`src/rtl/gray_pkg.sv`:
```
// rtl/gray_pkg.sv - shared Gray-code constants and conversion helpers
package gray_pkg;

    // Widest counter any instance may be built with; helpers work at this width.
    localparam int LARGURA_MAX = 16;

    typedef logic [LARGURA_MAX-1:0] vetor_max_t;

    // Binary to Gray: each Gray bit is the XOR of adjacent binary bits.
    // Callers zero-extend narrower values and truncate the result.
    function automatic vetor_max_t bin_para_gray(input vetor_max_t b);
        return b ^ (b >> 1);
    endfunction

    // Gray to binary: running XOR from the MSB downwards. Zero-extended
    // upper bits decode to zero, so truncating the result is safe.
    function automatic vetor_max_t gray_para_bin(input vetor_max_t g);
        vetor_max_t b;
        b[LARGURA_MAX-1] = g[LARGURA_MAX-1];
        for (int i = LARGURA_MAX - 2; i >= 0; i--) begin
            b[i] = b[i+1] ^ g[i];
        end
        return b;
    endfunction

endpackage

```
`src/rtl/conversor_gray_bin.sv`:
```
// rtl/conversor_gray_bin.sv - combinational Gray-to-binary decoder
module conversor_gray_bin
    import gray_pkg::*;
#(
    parameter int LARGURA = 4
) (
    input  logic [LARGURA-1:0] entrada,
    output logic [LARGURA-1:0] saida
);

    // Widen to the package width, decode, and keep only the live bits.
    always_comb begin
        saida = LARGURA'(gray_para_bin(LARGURA_MAX'(entrada)));
    end

endmodule

```
`src/rtl/contador_gray.sv`:
```
// rtl/contador_gray.sv - up/down Gray-code counter with load and wrap/saturate
module contador_gray
    import gray_pkg::*;
#(
    parameter int LARGURA = 4,
    parameter int SATURA  = 0
) (
    input  logic               clk,
    input  logic               rst,
    input  logic               habilita,
    input  logic               sentido,
    input  logic               carrega,
    input  logic [LARGURA-1:0] entrada_gray,
    output logic [LARGURA-1:0] saida,
    output logic [LARGURA-1:0] saida_bin,
    output logic               volta
);

    localparam logic [LARGURA-1:0] VALOR_MAX = '1;
    localparam logic [LARGURA-1:0] VALOR_MIN = '0;

    // Binary count is the real state; the Gray copy is registered alongside
    // it from the same next-state value so the two outputs never disagree.
    logic [LARGURA-1:0] cont_q, cont_d;
    logic [LARGURA-1:0] gray_q, gray_d;
    logic               volta_q, volta_d;

    logic [LARGURA-1:0] carga_bin;
    logic               no_topo;
    logic               no_fundo;

    conversor_gray_bin #(
        .LARGURA(LARGURA)
    ) u_conversor_carga (
        .entrada(entrada_gray),
        .saida  (carga_bin)
    );

    // End-of-range detection for the current direction.
    always_comb begin
        no_topo  = (cont_q == VALOR_MAX);
        no_fundo = (cont_q == VALOR_MIN);
    end

    // Next-state mux: load beats counting; ends either wrap or hold, and both flag volta.
    always_comb begin
        cont_d  = cont_q;
        volta_d = 1'b0;
        if (carrega) begin
            cont_d = carga_bin;
        end else if (habilita) begin
            if (!sentido) begin
                if (!no_topo) begin
                    cont_d = cont_q + 1'b1;
                end else begin
                    volta_d = 1'b1;
                    if (SATURA == 0) begin
                        cont_d = VALOR_MIN;
                    end
                end
            end else begin
                if (!no_fundo) begin
                    cont_d = cont_q - 1'b1;
                end else begin
                    volta_d = 1'b1;
                    if (SATURA == 0) begin
                        cont_d = VALOR_MAX;
                    end
                end
            end
        end
    end

    // Gray image of the next count, registered together with it.
    always_comb begin
        gray_d = LARGURA'(bin_para_gray(LARGURA_MAX'(cont_d)));
    end

    // State and output registers; reset wins over load and count.
    always_ff @(posedge clk) begin
        if (rst) begin
            cont_q  <= '0;
            gray_q  <= '0;
            volta_q <= 1'b0;
        end else begin
            cont_q  <= cont_d;
            gray_q  <= gray_d;
            volta_q <= volta_d;
        end
    end

    assign saida     = gray_q;
    assign saida_bin = cont_q;
    assign volta     = volta_q;

endmodule
```
`config.mk`:
```
export PLATFORM = ihp-sg13g2
export DESIGN_NAME = contador_gray
export DESIGN_NICKNAME = d
export VERILOG_FILES = /design/src/rtl/gray_pkg.sv /design/src/rtl/conversor_gray_bin.sv /design/src/rtl/contador_gray.sv
export SDC_FILE = /design/constraint.sdc
export NUM_CORES = 1
export LEC_CHECK = 0
export BUFFER_PORTS_ARGS = -buffer_cell sg13g2_buf_2
export CAP_MARGIN = 20
export CORE_AREA = 18 18 81 84
export CTS_CLUSTER_DIAMETER = 150
export DETAILED_ROUTE_END_ITERATION = 12
export DIE_AREA = 0 0 99 102
export SLEW_MARGIN = 20
export SYNTH_ARGS = -nofsm -noshare
export SYNTH_HDL_FRONTEND = slang
export SYNTH_SLANG_ARGS = --single-unit
```
`constraint.sdc`:
```
create_clock -name clk -period 2.63 [get_ports clk]
set_input_delay 0.526 -clock clk [delete_from_list [all_inputs] [get_ports clk]]
set_output_delay 0.526 -clock clk [all_outputs]
set_load 0.05 [all_outputs]
```
* Yosys cells after proc, flatten, opt, wreduce, memory -nomap -nowiden
Index checks and enable logic that the tools add are counted.
** Word-level totals
- Output and inout bits :: 9
- Logic and storage cells :: 21
- Input port bits :: 9
- Bits in registers :: 9
** Operators by class
- Multiplexer cells :: 8
- Eq/ne operators :: 1
- Reductions and logical operators :: 2
- $add $sub $neg :: 2
- Bitwise logic cells :: 5
** Operators with widths (count)
- 4-bit two-way mux :: 5
- 4-bit by 1-bit adder with 4-bit output, second input constant :: 1
- 4-bit equality test, second input constant :: 1
- 4-bit zero test :: 1
- 4-bit by 1-bit subtractor with 4-bit output, second input constant :: 1
- 4-bit by 3-bit bitwise XOR with 4-bit output :: 1
- 1-bit two-way mux :: 3
- 3-bit OR reduction :: 1
- 1-bit bitwise XOR :: 3
- 1-bit NOT :: 1

* Longest topological paths before layout
Gate-level depths: netlist (run 1).
- Word-level depth :: 6
- Depth in mapped cells :: 6
- Mapped depth without buffers :: 5

* Modules after synthesis
Synthesis (run 1) repeated with hierarchy kept, for this count alone.
** Second synthesis, totals
- Cell total of the unflattened synthesis :: 62
- Area, all modules :: 961.6 um^2
** By module, submodules not included
- contador_gray :: times used 1, area an instance 896.2 um^2, sequential area each 391.9 um^2, cells an instance 57
- conversor_gray_bin :: times used 1, area an instance 65.3 um^2, sequential area each 0.0 um^2, cells an instance 5

* Worst setup path after synthesis (run 1)
OpenSTA, ideal clock, no wires.
- Kind :: input to register
- From :: input habilita
- To :: register gray_q[2] (netlist: saida[2])
- Arrival time :: 1.184 ns
- Path buffers :: 1
- Library setup time :: 0.126 ns
- Stages on the path :: 6
- Required time :: 2.504 ns
- Path slack :: 1.320 ns
- Cells stage by stage :: buf_8 > nor2b_1 > a22oi_1 > or2_2 > a221oi_1 > nor4_2
** On the way
- Longest elaborated chain between the ends :: 3
** Ends and longest elaborated chain
- start, declared :: RTL line contador_gray.sv:10 : input logic habilita,
- 4-bit two-way mux :: RTL line contador_gray.sv:51 : end else if (habilita) begin
- 4-bit two-way mux :: RTL line contador_gray.sv:49 : if (carrega) begin
- 4-bit by 3-bit bitwise XOR with 4-bit output :: RTL line gray_pkg.sv:12 : return b ^ (b >> 1);
- end signal, assigned :: RTL line contador_gray.sv:87 : gray_q <= gray_d;
- end, declared :: RTL line contador_gray.sv:25 : logic [LARGURA-1:0] gray_q, gray_d;
Every way passes these cells.
A chain may end at the register's enable or synchronous reset.

* Worst setup path after layout (run 1)
- From :: input sentido
- To :: register gray_q[2] (netlist: saida[2])
** On the way
- Longest elaborated chain between the ends :: 4
** Ends and longest elaborated chain
- start, declared :: RTL line contador_gray.sv:11 : input logic sentido,
- 4-bit two-way mux :: RTL line contador_gray.sv:52 : if (!sentido) begin
- 4-bit two-way mux :: RTL line contador_gray.sv:51
- 4-bit two-way mux :: RTL line contador_gray.sv:49
- 4-bit by 3-bit bitwise XOR with 4-bit output :: RTL line gray_pkg.sv:12
Every way passes these cells.

==> run metrics, run 1 <==
critical path depth=6; hold buffer count at CTS=0; register area share after synthesis=0.405; net count reported at finish=102; 1st-pass router iterations=3; status=finished, final reports clean; leak pwr=177 nW; syn avg cell area=15.1 um^2; Setup Fix Bufs, Post-CTS=0; ratio of cells with drive above 1 in the final layout=0.264; Required @ worst endpoint=2.66 ns; Die Area=0.0101 mm^2; largest net degree at the start of global routing=9; vias in the first global route=482; critical path endpoint category=flip-flop; Post-DRT Antenna Nets=0; min Tclk post-route=1.26 ns; Pwr Total=0.309 mW; later-pin clock latency in the skew report=0.15 ns; vias=448; Root Buffer=buf_2; Die Wd=99 um; #FFs+latches synth=8; max cap viols=0; f_max=0.794 GHz; max incr delay on CP=0.17 ns; VDD IR-drop max=0.699 mV; worst-path maximum fanout=4; # Taps=0; Setup violations, final=0; initial drt markers=41; CP bufs+invs=1; Fillers=293; GRT overflow=0; library cells used by synthesis=23; Avg WL per Cell=20.0 um; worst rel slew slack=0.922; CTS tree=done; GR Util All Layers=0.0269; Fin Clk Skew=0.00144 ns; Vias per Instance=4.92; clock buffer count from CTS=3; Initial Util=0.241; Post-Syn Instances=64; Least-Margin Pin Slew=0.197 ns; RSZ-0062 raised after global routing=false; critical-path cell list=buf_2, nor2b_2, a22oi_1, or2_2, a221oi_1, nor4_2; num rows=17; DRT Wirelength=1820 um; Hold Fails Final Rpt=0; critical path type=in2reg; post-synthesis cell area=967 um^2; Detailed Place HPWL=1520 um; Post-route DRC=0; yosys warns=1; Top Ports=18; CP max-delay cell=or2_2; # clock sinks=8; initial antenna violation count=0; cts repair resizes=0; kind of path behind the tightest hold check=reg2reg; Crit path arrival time=1.29 ns; fin crit share=0.479; Area Growth Syn to Fin=22.3%; Setup TNS=0 ns; Pwr Density=261 mW/mm^2; Port Buffers=17; first-pass GRT wire length=2850 um; H-tree levels=1; Clock Tree Buf Depth=2; Hold Path Stages=2; number of diodes=0; Final Max Slew Viols=0; core box area=0.00401 mm^2; global placer's final weighted congestion=0.459; die height=102 um; Crit path max-delay family=simple AND/OR/NAND/NOR gates; clock transition at the registers of the reported paths=0.05 ns; max-fanout violation count=0; FF-to-FF path depth=5; crit start category=primary input
[cell type report]
class                           count  area [um^2]  area share
Tie cell                            8         58.1      0.0491
Multi-Input combinational cell     49          515       0.436
Clock buffer                        3         27.2      0.0230
Inverter                            4         21.8      0.0184
Sequential cell                     8          392       0.331
Timing Repair Buffer               19          169       0.143
[cells in the final DEF (no fill, tap or decap)]
cell type,n
buf_2,20
nor2_1,9
dfrbpq_1,8
tiehi,8
xnor2_1,7
a21oi_1,6
inv_1,4
o21ai_1,4
nand3_1,3
nand2_1,3
and2_1,3
xor2_1,2
nor2b_2,2
a22oi_1,2
buf_1,2
nor3_1,1
or2_2,1
a221oi_1,1
and4_1,1
nor4_2,1
nand3b_1,1
a21o_1,1
nor2b_1,1
[cells by family (layout without fill, tap and decap cells)]
logic type                after synthesis  in the layout  share of synthesized area
and+or+nand+nor                        26             26                      0.253
AOI/OAI and AO/OA                      14             14                      0.144
xor gates and xnor gates                9              9                      0.135
DFF                                     8              8                      0.405
buffers and inverters                   6             26                     0.0544
other                                   1              8                    0.00751
[path summary, 6_finish.rpt]
| path | from | endpoint | slack, ns |
|---|---|---|---|
| max | sentido | saida[2] | 1.37 |
| min | saida_bin[3] | volta | 0.35 |
| min reg2reg | saida_bin[3] | volta | 0.35 |
| max reg2reg | saida_bin[0] | saida[2] | 1.53 |
[per-stage QoR]
step,worst slack (ns),cell area (um^2),util,instances,hold WS (ns)
floorplan,1.32,1020,-,71,0.438
global placement,1.24,1160,0.288,88,0.334
detailed placement,1.20,1160,0.288,88,0.343
CTS,1.37,1180,0.295,91,0.359
global route,1.31,1180,0.295,91,0.381
finish,1.37,1180,0.295,91,0.350
[routing by layer]
metal,GRT usage,wire length (um)
Metal2,0.0686,1070
Metal3,0.0416,739
Metal4,0,11
Metal5,0,0
[registers in the layout, summed over array words and instances (netlist names)]
name,cells
saida,3
saida_bin,4
volta,1
[power breakdown]
group	internal, mW	switching, mW
logic	0.0296	0.0476
registers	0.177	0.00646
clock network	0.0225	0.0256
total	0.229	0.0797
[cell usage after synthesis]
cell	count	area [um^2]
nand2_1	3	21.8
xor2_1	2	29.0
or2_2	1	10.9
nor2b_2	2	25.4
and4_1	1	14.5
and2_1	3	27.2
inv_1	4	21.8
dfrbpq_1	8	392
a22oi_1	2	21.7
nand3b_1	1	12.7
buf_1	1	7.26
nor3_1	1	9.07
a221oi_1	1	14.5
o21ai_1	4	36.3
nor4_2	1	21.8
buf_8	1	23.6
xnor2_1	7	102
a21oi_1	6	54.4
nor2b_1	1	9.07
tiehi	1	7.26
nor2_1	9	65.3
nand3_1	3	27.2
a21o_1	1	12.7
[worst register-to-register path: stages (launching register included)]
cell and delay, ns:
dfrbpq_1 0.24, nor2b_2 0.17, a22oi_1 0.16, or2_2 0.17, a221oi_1 0.17, nor4_2 0.08
No activity file was read; power rests on OpenSTA's default activity.
==> inputs of run 2 (changes only) <==
==> constraint.sdc (replaced) <==
create_clock -name clk -period 1.13 [get_ports clk]
set_input_delay 0.226 -clock clk [delete_from_list [all_inputs] [get_ports clk]]
set_output_delay 0.226 -clock clk [all_outputs]
set_load 0.05 [all_outputs]
==> run 2 against run 1 <==
Compared with the run above: non-clock buffer count up 2; largest power group unchanged; critical path depth unchanged; via count grew 5.4%; first-iteration DRC count grew 39%; clock skew about the same; critical endpoint unchanged; final cell count up 3.3%; core utilization up 0.63 points; hold slack got worse by 0.11 ns; clock power grew to 2.6 times the previous value.
==> run metrics, run 2 (synthesized netlist as in run 1, its figures left out) <==
clock transition at the registers of the reported paths=0.05 ns; Die Area=0.0101 mm^2; first-pass GRT wire length=2840 um; Post-route DRC=0; min Tclk post-route=1.06 ns; CTS tree=done; max incr delay on CP=0.22 ns; number of diodes=0; Metal2 wire length=1030 um; max cap viols=0; commonest non-fill, non-tap cells in the layout=21 x buf_2, 9 x nor2_1, 8 x tiehi; core box area=0.00401 mm^2; Crit path arrival time=1.08 ns; Avg WL per Cell=19.5 um; Top Ports=18; Crit path max-delay family=simple AND/OR/NAND/NOR gates; later-pin clock latency in the skew report=0.15 ns; Area Growth Syn to Fin=25.0%; kind of path behind the tightest hold check=in2reg; vias=472; max-fanout violation count=0; Required @ worst endpoint=1.15 ns; Fillers=276; status=finished, final reports clean; VDD IR-drop max=2.29 mV; vias in the first global route=448; hold buffer count at CTS=0; # clock sinks=8; net count reported at finish=104; global placer's final weighted congestion=0.460; CP bufs+invs=1; Metal4 routed WL=57 um; Clock Tree Buf Depth=2; # Taps=0; Root Buffer=buf_2; clock buffer count from CTS=3; max FFs per register=4; Post-DRT Antenna Nets=0; num rows=17; die height=102 um; initial drt markers=57; most common cell after layout, fill and taps aside=buf_2; Setup violations, final=0; CP max-delay cell=dfrbpq_2; ratio of cells with drive above 1 in the final layout=0.277; setup ws final=0.0677 ns; Vias per Instance=5.02; Setup TNS=0 ns; RSZ-0062 raised after global routing=false; Initial Util=0.241; worst rel slew slack=0.934; Hold Fails Final Rpt=0; critical path type=reg2reg; H-tree levels=1; largest net degree at the start of global routing=9; worst-path maximum fanout=5; 1st-pass router iterations=4; Port Buffers=17; worst slack at placement=0.00659 ns; cts repair resizes=0; DRT Wirelength=1840 um; Fin Clk Skew=0.00137 ns; final instance area=0.00121 mm^2; crit start category=flip-flop; Pwr Density=610 mW/mm^2; critical-path cell list=nor2b_2, a22oi_1, buf_2, xor2_1, and4_1, nor4_2; Detailed Place HPWL=1510 um; leak pwr=178 nW; Die Wd=99 um; initial antenna violation count=0; wire length on Metal3=752 um; critical path endpoint category=flip-flop; Least-Margin Pin Slew=0.166 ns; f_max=0.941 GHz; Final Max Slew Viols=0; placed cell area=0.00116 mm^2; fin crit share=0.940; GRT overflow=0; GR Util All Layers=0.0272
[run 2: layer usage]
| metal | GRT usage | share of wire | vias up |
|---|---|---|---|
| Metal1 | - | - | 272 |
| Metal2 | 0.0691 | 0.56 | 188 |
| Metal3 | 0.0424 | 0.41 | 12 |
| Metal4 | 0 | 0.031 | 0 |
| Metal5 | 0 | 0 | - |
[run 2: cell type report]
cell class | count | area [um^2] | share of cell area
tie | 8 | 58.1 | 0.0480
inverter | 4 | 21.8 | 0.0180
multi-input combinational | 49 | 515 | 0.426
clock buffer | 4 | 34.5 | 0.0285
sequential | 8 | 394 | 0.326
timing repair buffer | 21 | 185 | 0.153
[run 2: power breakdown]
group | switching [mW] | internal, mW
clock | 0.0638 | 0.0624
sequential | 0.0128 | 0.413
combinational | 0.113 | 0.0713
[run 2: timing repair]
item                                    4_1_cts  5_1_grt
hold endpoints to repair                      0        0
setup buffers                                 0        1
endpoints found under the setup margin        0        1
[run 2: path summary, 6_finish.rpt]
| kind | from | endpoint | slack, ns | depth (start not counted) |
|---|---|---|---|---|
| worst max-delay path | saida_bin[0] | saida[2] | 0.07 | 6 |
| worst min-delay path | rst | saida_bin[3] | 0.24 | 2 |
| worst max register to register | saida_bin[0] | saida[2] | 0.07 | 6 |
| worst min register to register | saida_bin[3] | volta | 0.35 | 2 |
[run 2: per-stage QoR]
stage / std cells / utilization / hold slack, ns / total power [mW]
floorplan: 71 / - / 0.279 / 0.564
global placement: 89 / 0.290 / 0.332 / 0.613
detailed placement: 89 / 0.290 / 0.339 / 0.614
CTS: 93 / 0.299 / 0.241 / 0.741
global route: 94 / 0.301 / 0.238 / 0.781
finish: 94 / 0.301 / 0.241 / 0.737
==> inputs of run 3 (changes only) <==
--- a/config.mk
+++ b/config.mk
@@ -11,6 +11,7 @@
 export CTS_CLUSTER_DIAMETER = 150
 export DETAILED_ROUTE_END_ITERATION = 12
 export DIE_AREA = 0 0 99 102
+export REMOVE_ABC_BUFFERS = 1
 export SLEW_MARGIN = 20
 export SYNTH_ARGS = -nofsm -noshare
 export SYNTH_HDL_FRONTEND = slang
==> constraint.sdc (replaced) <==
create_clock -name clk -period 1.13 [get_ports clk]
set_input_delay 0.0565 -clock clk [delete_from_list [all_inputs] [get_ports clk]]
set_output_delay 0.0565 -clock clk [all_outputs]
set_load 0.05 [all_outputs]
==> run 3 against run 2 <==
Compared with the run above: register-to-register slack improved by 0.02 ns; critical endpoint unchanged; largest power group unchanged; global-route usage is 0.083 points higher; first-iteration DRC count is 61% lower.
==> run metrics, run 3 (synthesized netlist as in run 1, its figures left out) <==
clock transition at the registers of the reported paths=0.05 ns; Pwr Density=599 mW/mm^2; VDD IR-drop max=2.08 mV; setup ws final=0.0828 ns; Area Growth Syn to Fin=24.6%; core box area=0.00401 mm^2; most common cell after layout, fill and taps aside=buf_2; critical path type=reg2reg; later-pin clock latency in the skew report=0.15 ns; Die Wd=99 um; Seq. cell area=392 um^2; CP Launch Point=saida_bin[0]; # Taps=0; placed cell area=0.00117 mm^2; critical path endpoint category=flip-flop; clock buffer count from CTS=3; Post-route DRC=0; kind of path behind the tightest hold check=in2reg; FF-to-FF path depth=5; Metal2 wire length=998 um; RR Endpoint=saida[2]; worst rel slew slack=0.924; Die Area=0.0101 mm^2; multi-input logic area=515 um^2; Vias per Instance=4.80; hold buffer count at CTS=0; largest net degree at the start of global routing=9; Least-Margin Pin Slew=0.190 ns; Metal4 routed WL=27 um; vias in the first global route=500; initial drt markers=22; Final Max Slew Viols=0; # clock sinks=8; global placer's final weighted congestion=0.458; worst-path maximum fanout=4; ratio of cells with drive above 1 in the final layout=0.255; net count reported at finish=105; Crit path arrival time=1.08 ns; max-fanout violation count=0; Initial Util=0.241; Setup violations, final=0; GRT overflow=0; 1st-pass router iterations=4; Detailed Place HPWL=1480 um; Avg WL per Cell=18.4 um; num rows=17; Worst Setup EP=saida[2]; max cap viols=0; f_max=0.955 GHz; wire length on Metal3=703 um; cts repair resizes=0; Fillers=279; Required @ worst endpoint=1.16 ns; Setup Fix Bufs, Post-CTS=0; Port Buffers=17; crit start category=flip-flop; min Tclk post-route=1.05 ns; GR Util All Layers=0.0281; worst slack at placement=0.0956 ns; r2r setup slk=0.08 ns; worst r2r src=saida_bin[0]; worst hold margin=0.0793 ns; commonest non-fill, non-tap cells in the layout=20 x buf_2, 9 x nor2_1, 8 x dfrbpq_1, 8 x tiehi, 7 x xnor2_1; die height=102 um; CTS tree=done; Clock Tree Buf Depth=2; Top Ports=18; fin util=0.300; leak pwr=179 nW; Hold Fails Final Rpt=0; initial antenna violation count=0; Root Buffer=buf_2; max FFs per register=4; final instance area=0.00120 mm^2; Post-DRT Antenna Nets=0; number of diodes=0; status=finished, final reports clean; DRT Wirelength=1730 um; H-tree levels=1; Fin Clk Skew=0.00548 ns; fin crit share=0.927; vias=451; first-pass GRT wire length=3050 um
run 3: cell types whose count changed in the layout (fill, tap and decap cells not counted):
| cell | before | now |
|---|---|---|
| buf_1 | 4 | 5 |
| buf_2 | 21 | 20 |
| dfrbpq_1 | 7 | 8 |
| dfrbpq_2 | 1 | 0 |
run 3: power breakdown:
group	total, mW	internal, mW	switching, mW
sequential	0.423	0.412	0.0105
combinational	0.186	0.0718	0.115
clock	0.113	0.0525	0.0606
total	0.722	0.536	0.186
run 3: per-layer routing:
metal,vias to the layer above,track usage,share of wire
Metal2,170,0.0738,0.58
Metal3,5,0.0416,0.41
Metal1,276,-,-
Metal5,-,0,0
Metal4,0,0,0.016
run 3: cell type report:
cell class	instances	area share
Multi-Input combinational cell	49	0.428
Sequential cell	8	0.325
Inverter	4	0.0181
Clock buffer	3	0.0226
Timing Repair Buffer	22	0.158
Tie cell	8	0.0482
run 3: worst min-delay path by stage:
stage,startpoint,to,cells after the start,slack (ns)
6_report,rst,saida_bin[3],2,0.08
5_1_grt,rst,saida_bin[3],2,0.07
4_1_cts,rst,saida_bin[3],2,0.07
3_5_place_dp,rst,saida_bin[3],2,0.25
3_3_place_gp,rst,saida_bin[3],2,0.24
2_1_floorplan,rst,saida_bin[3],1,0.11
run 3: metrics by stage:
step / TNS, ns / instances / power (mW)
floorplan: -0.0554 / 69 / 0.557
detailed placement: 0 / 90 / 0.614
CTS: 0 / 93 / 0.732
global placement: 0 / 90 / 0.612
global route: -0.000611 / 94 / 0.763
finish: 0 / 94 / 0.722
run 3: worst max-delay path, stage by stage, from the launching register on:
cell and delay (ns):
dfrbpq_1 0.21, nor2b_2 0.15, a22oi_1 0.15, or2_2 0.17, a221oi_1 0.17, nor4_2 0.08
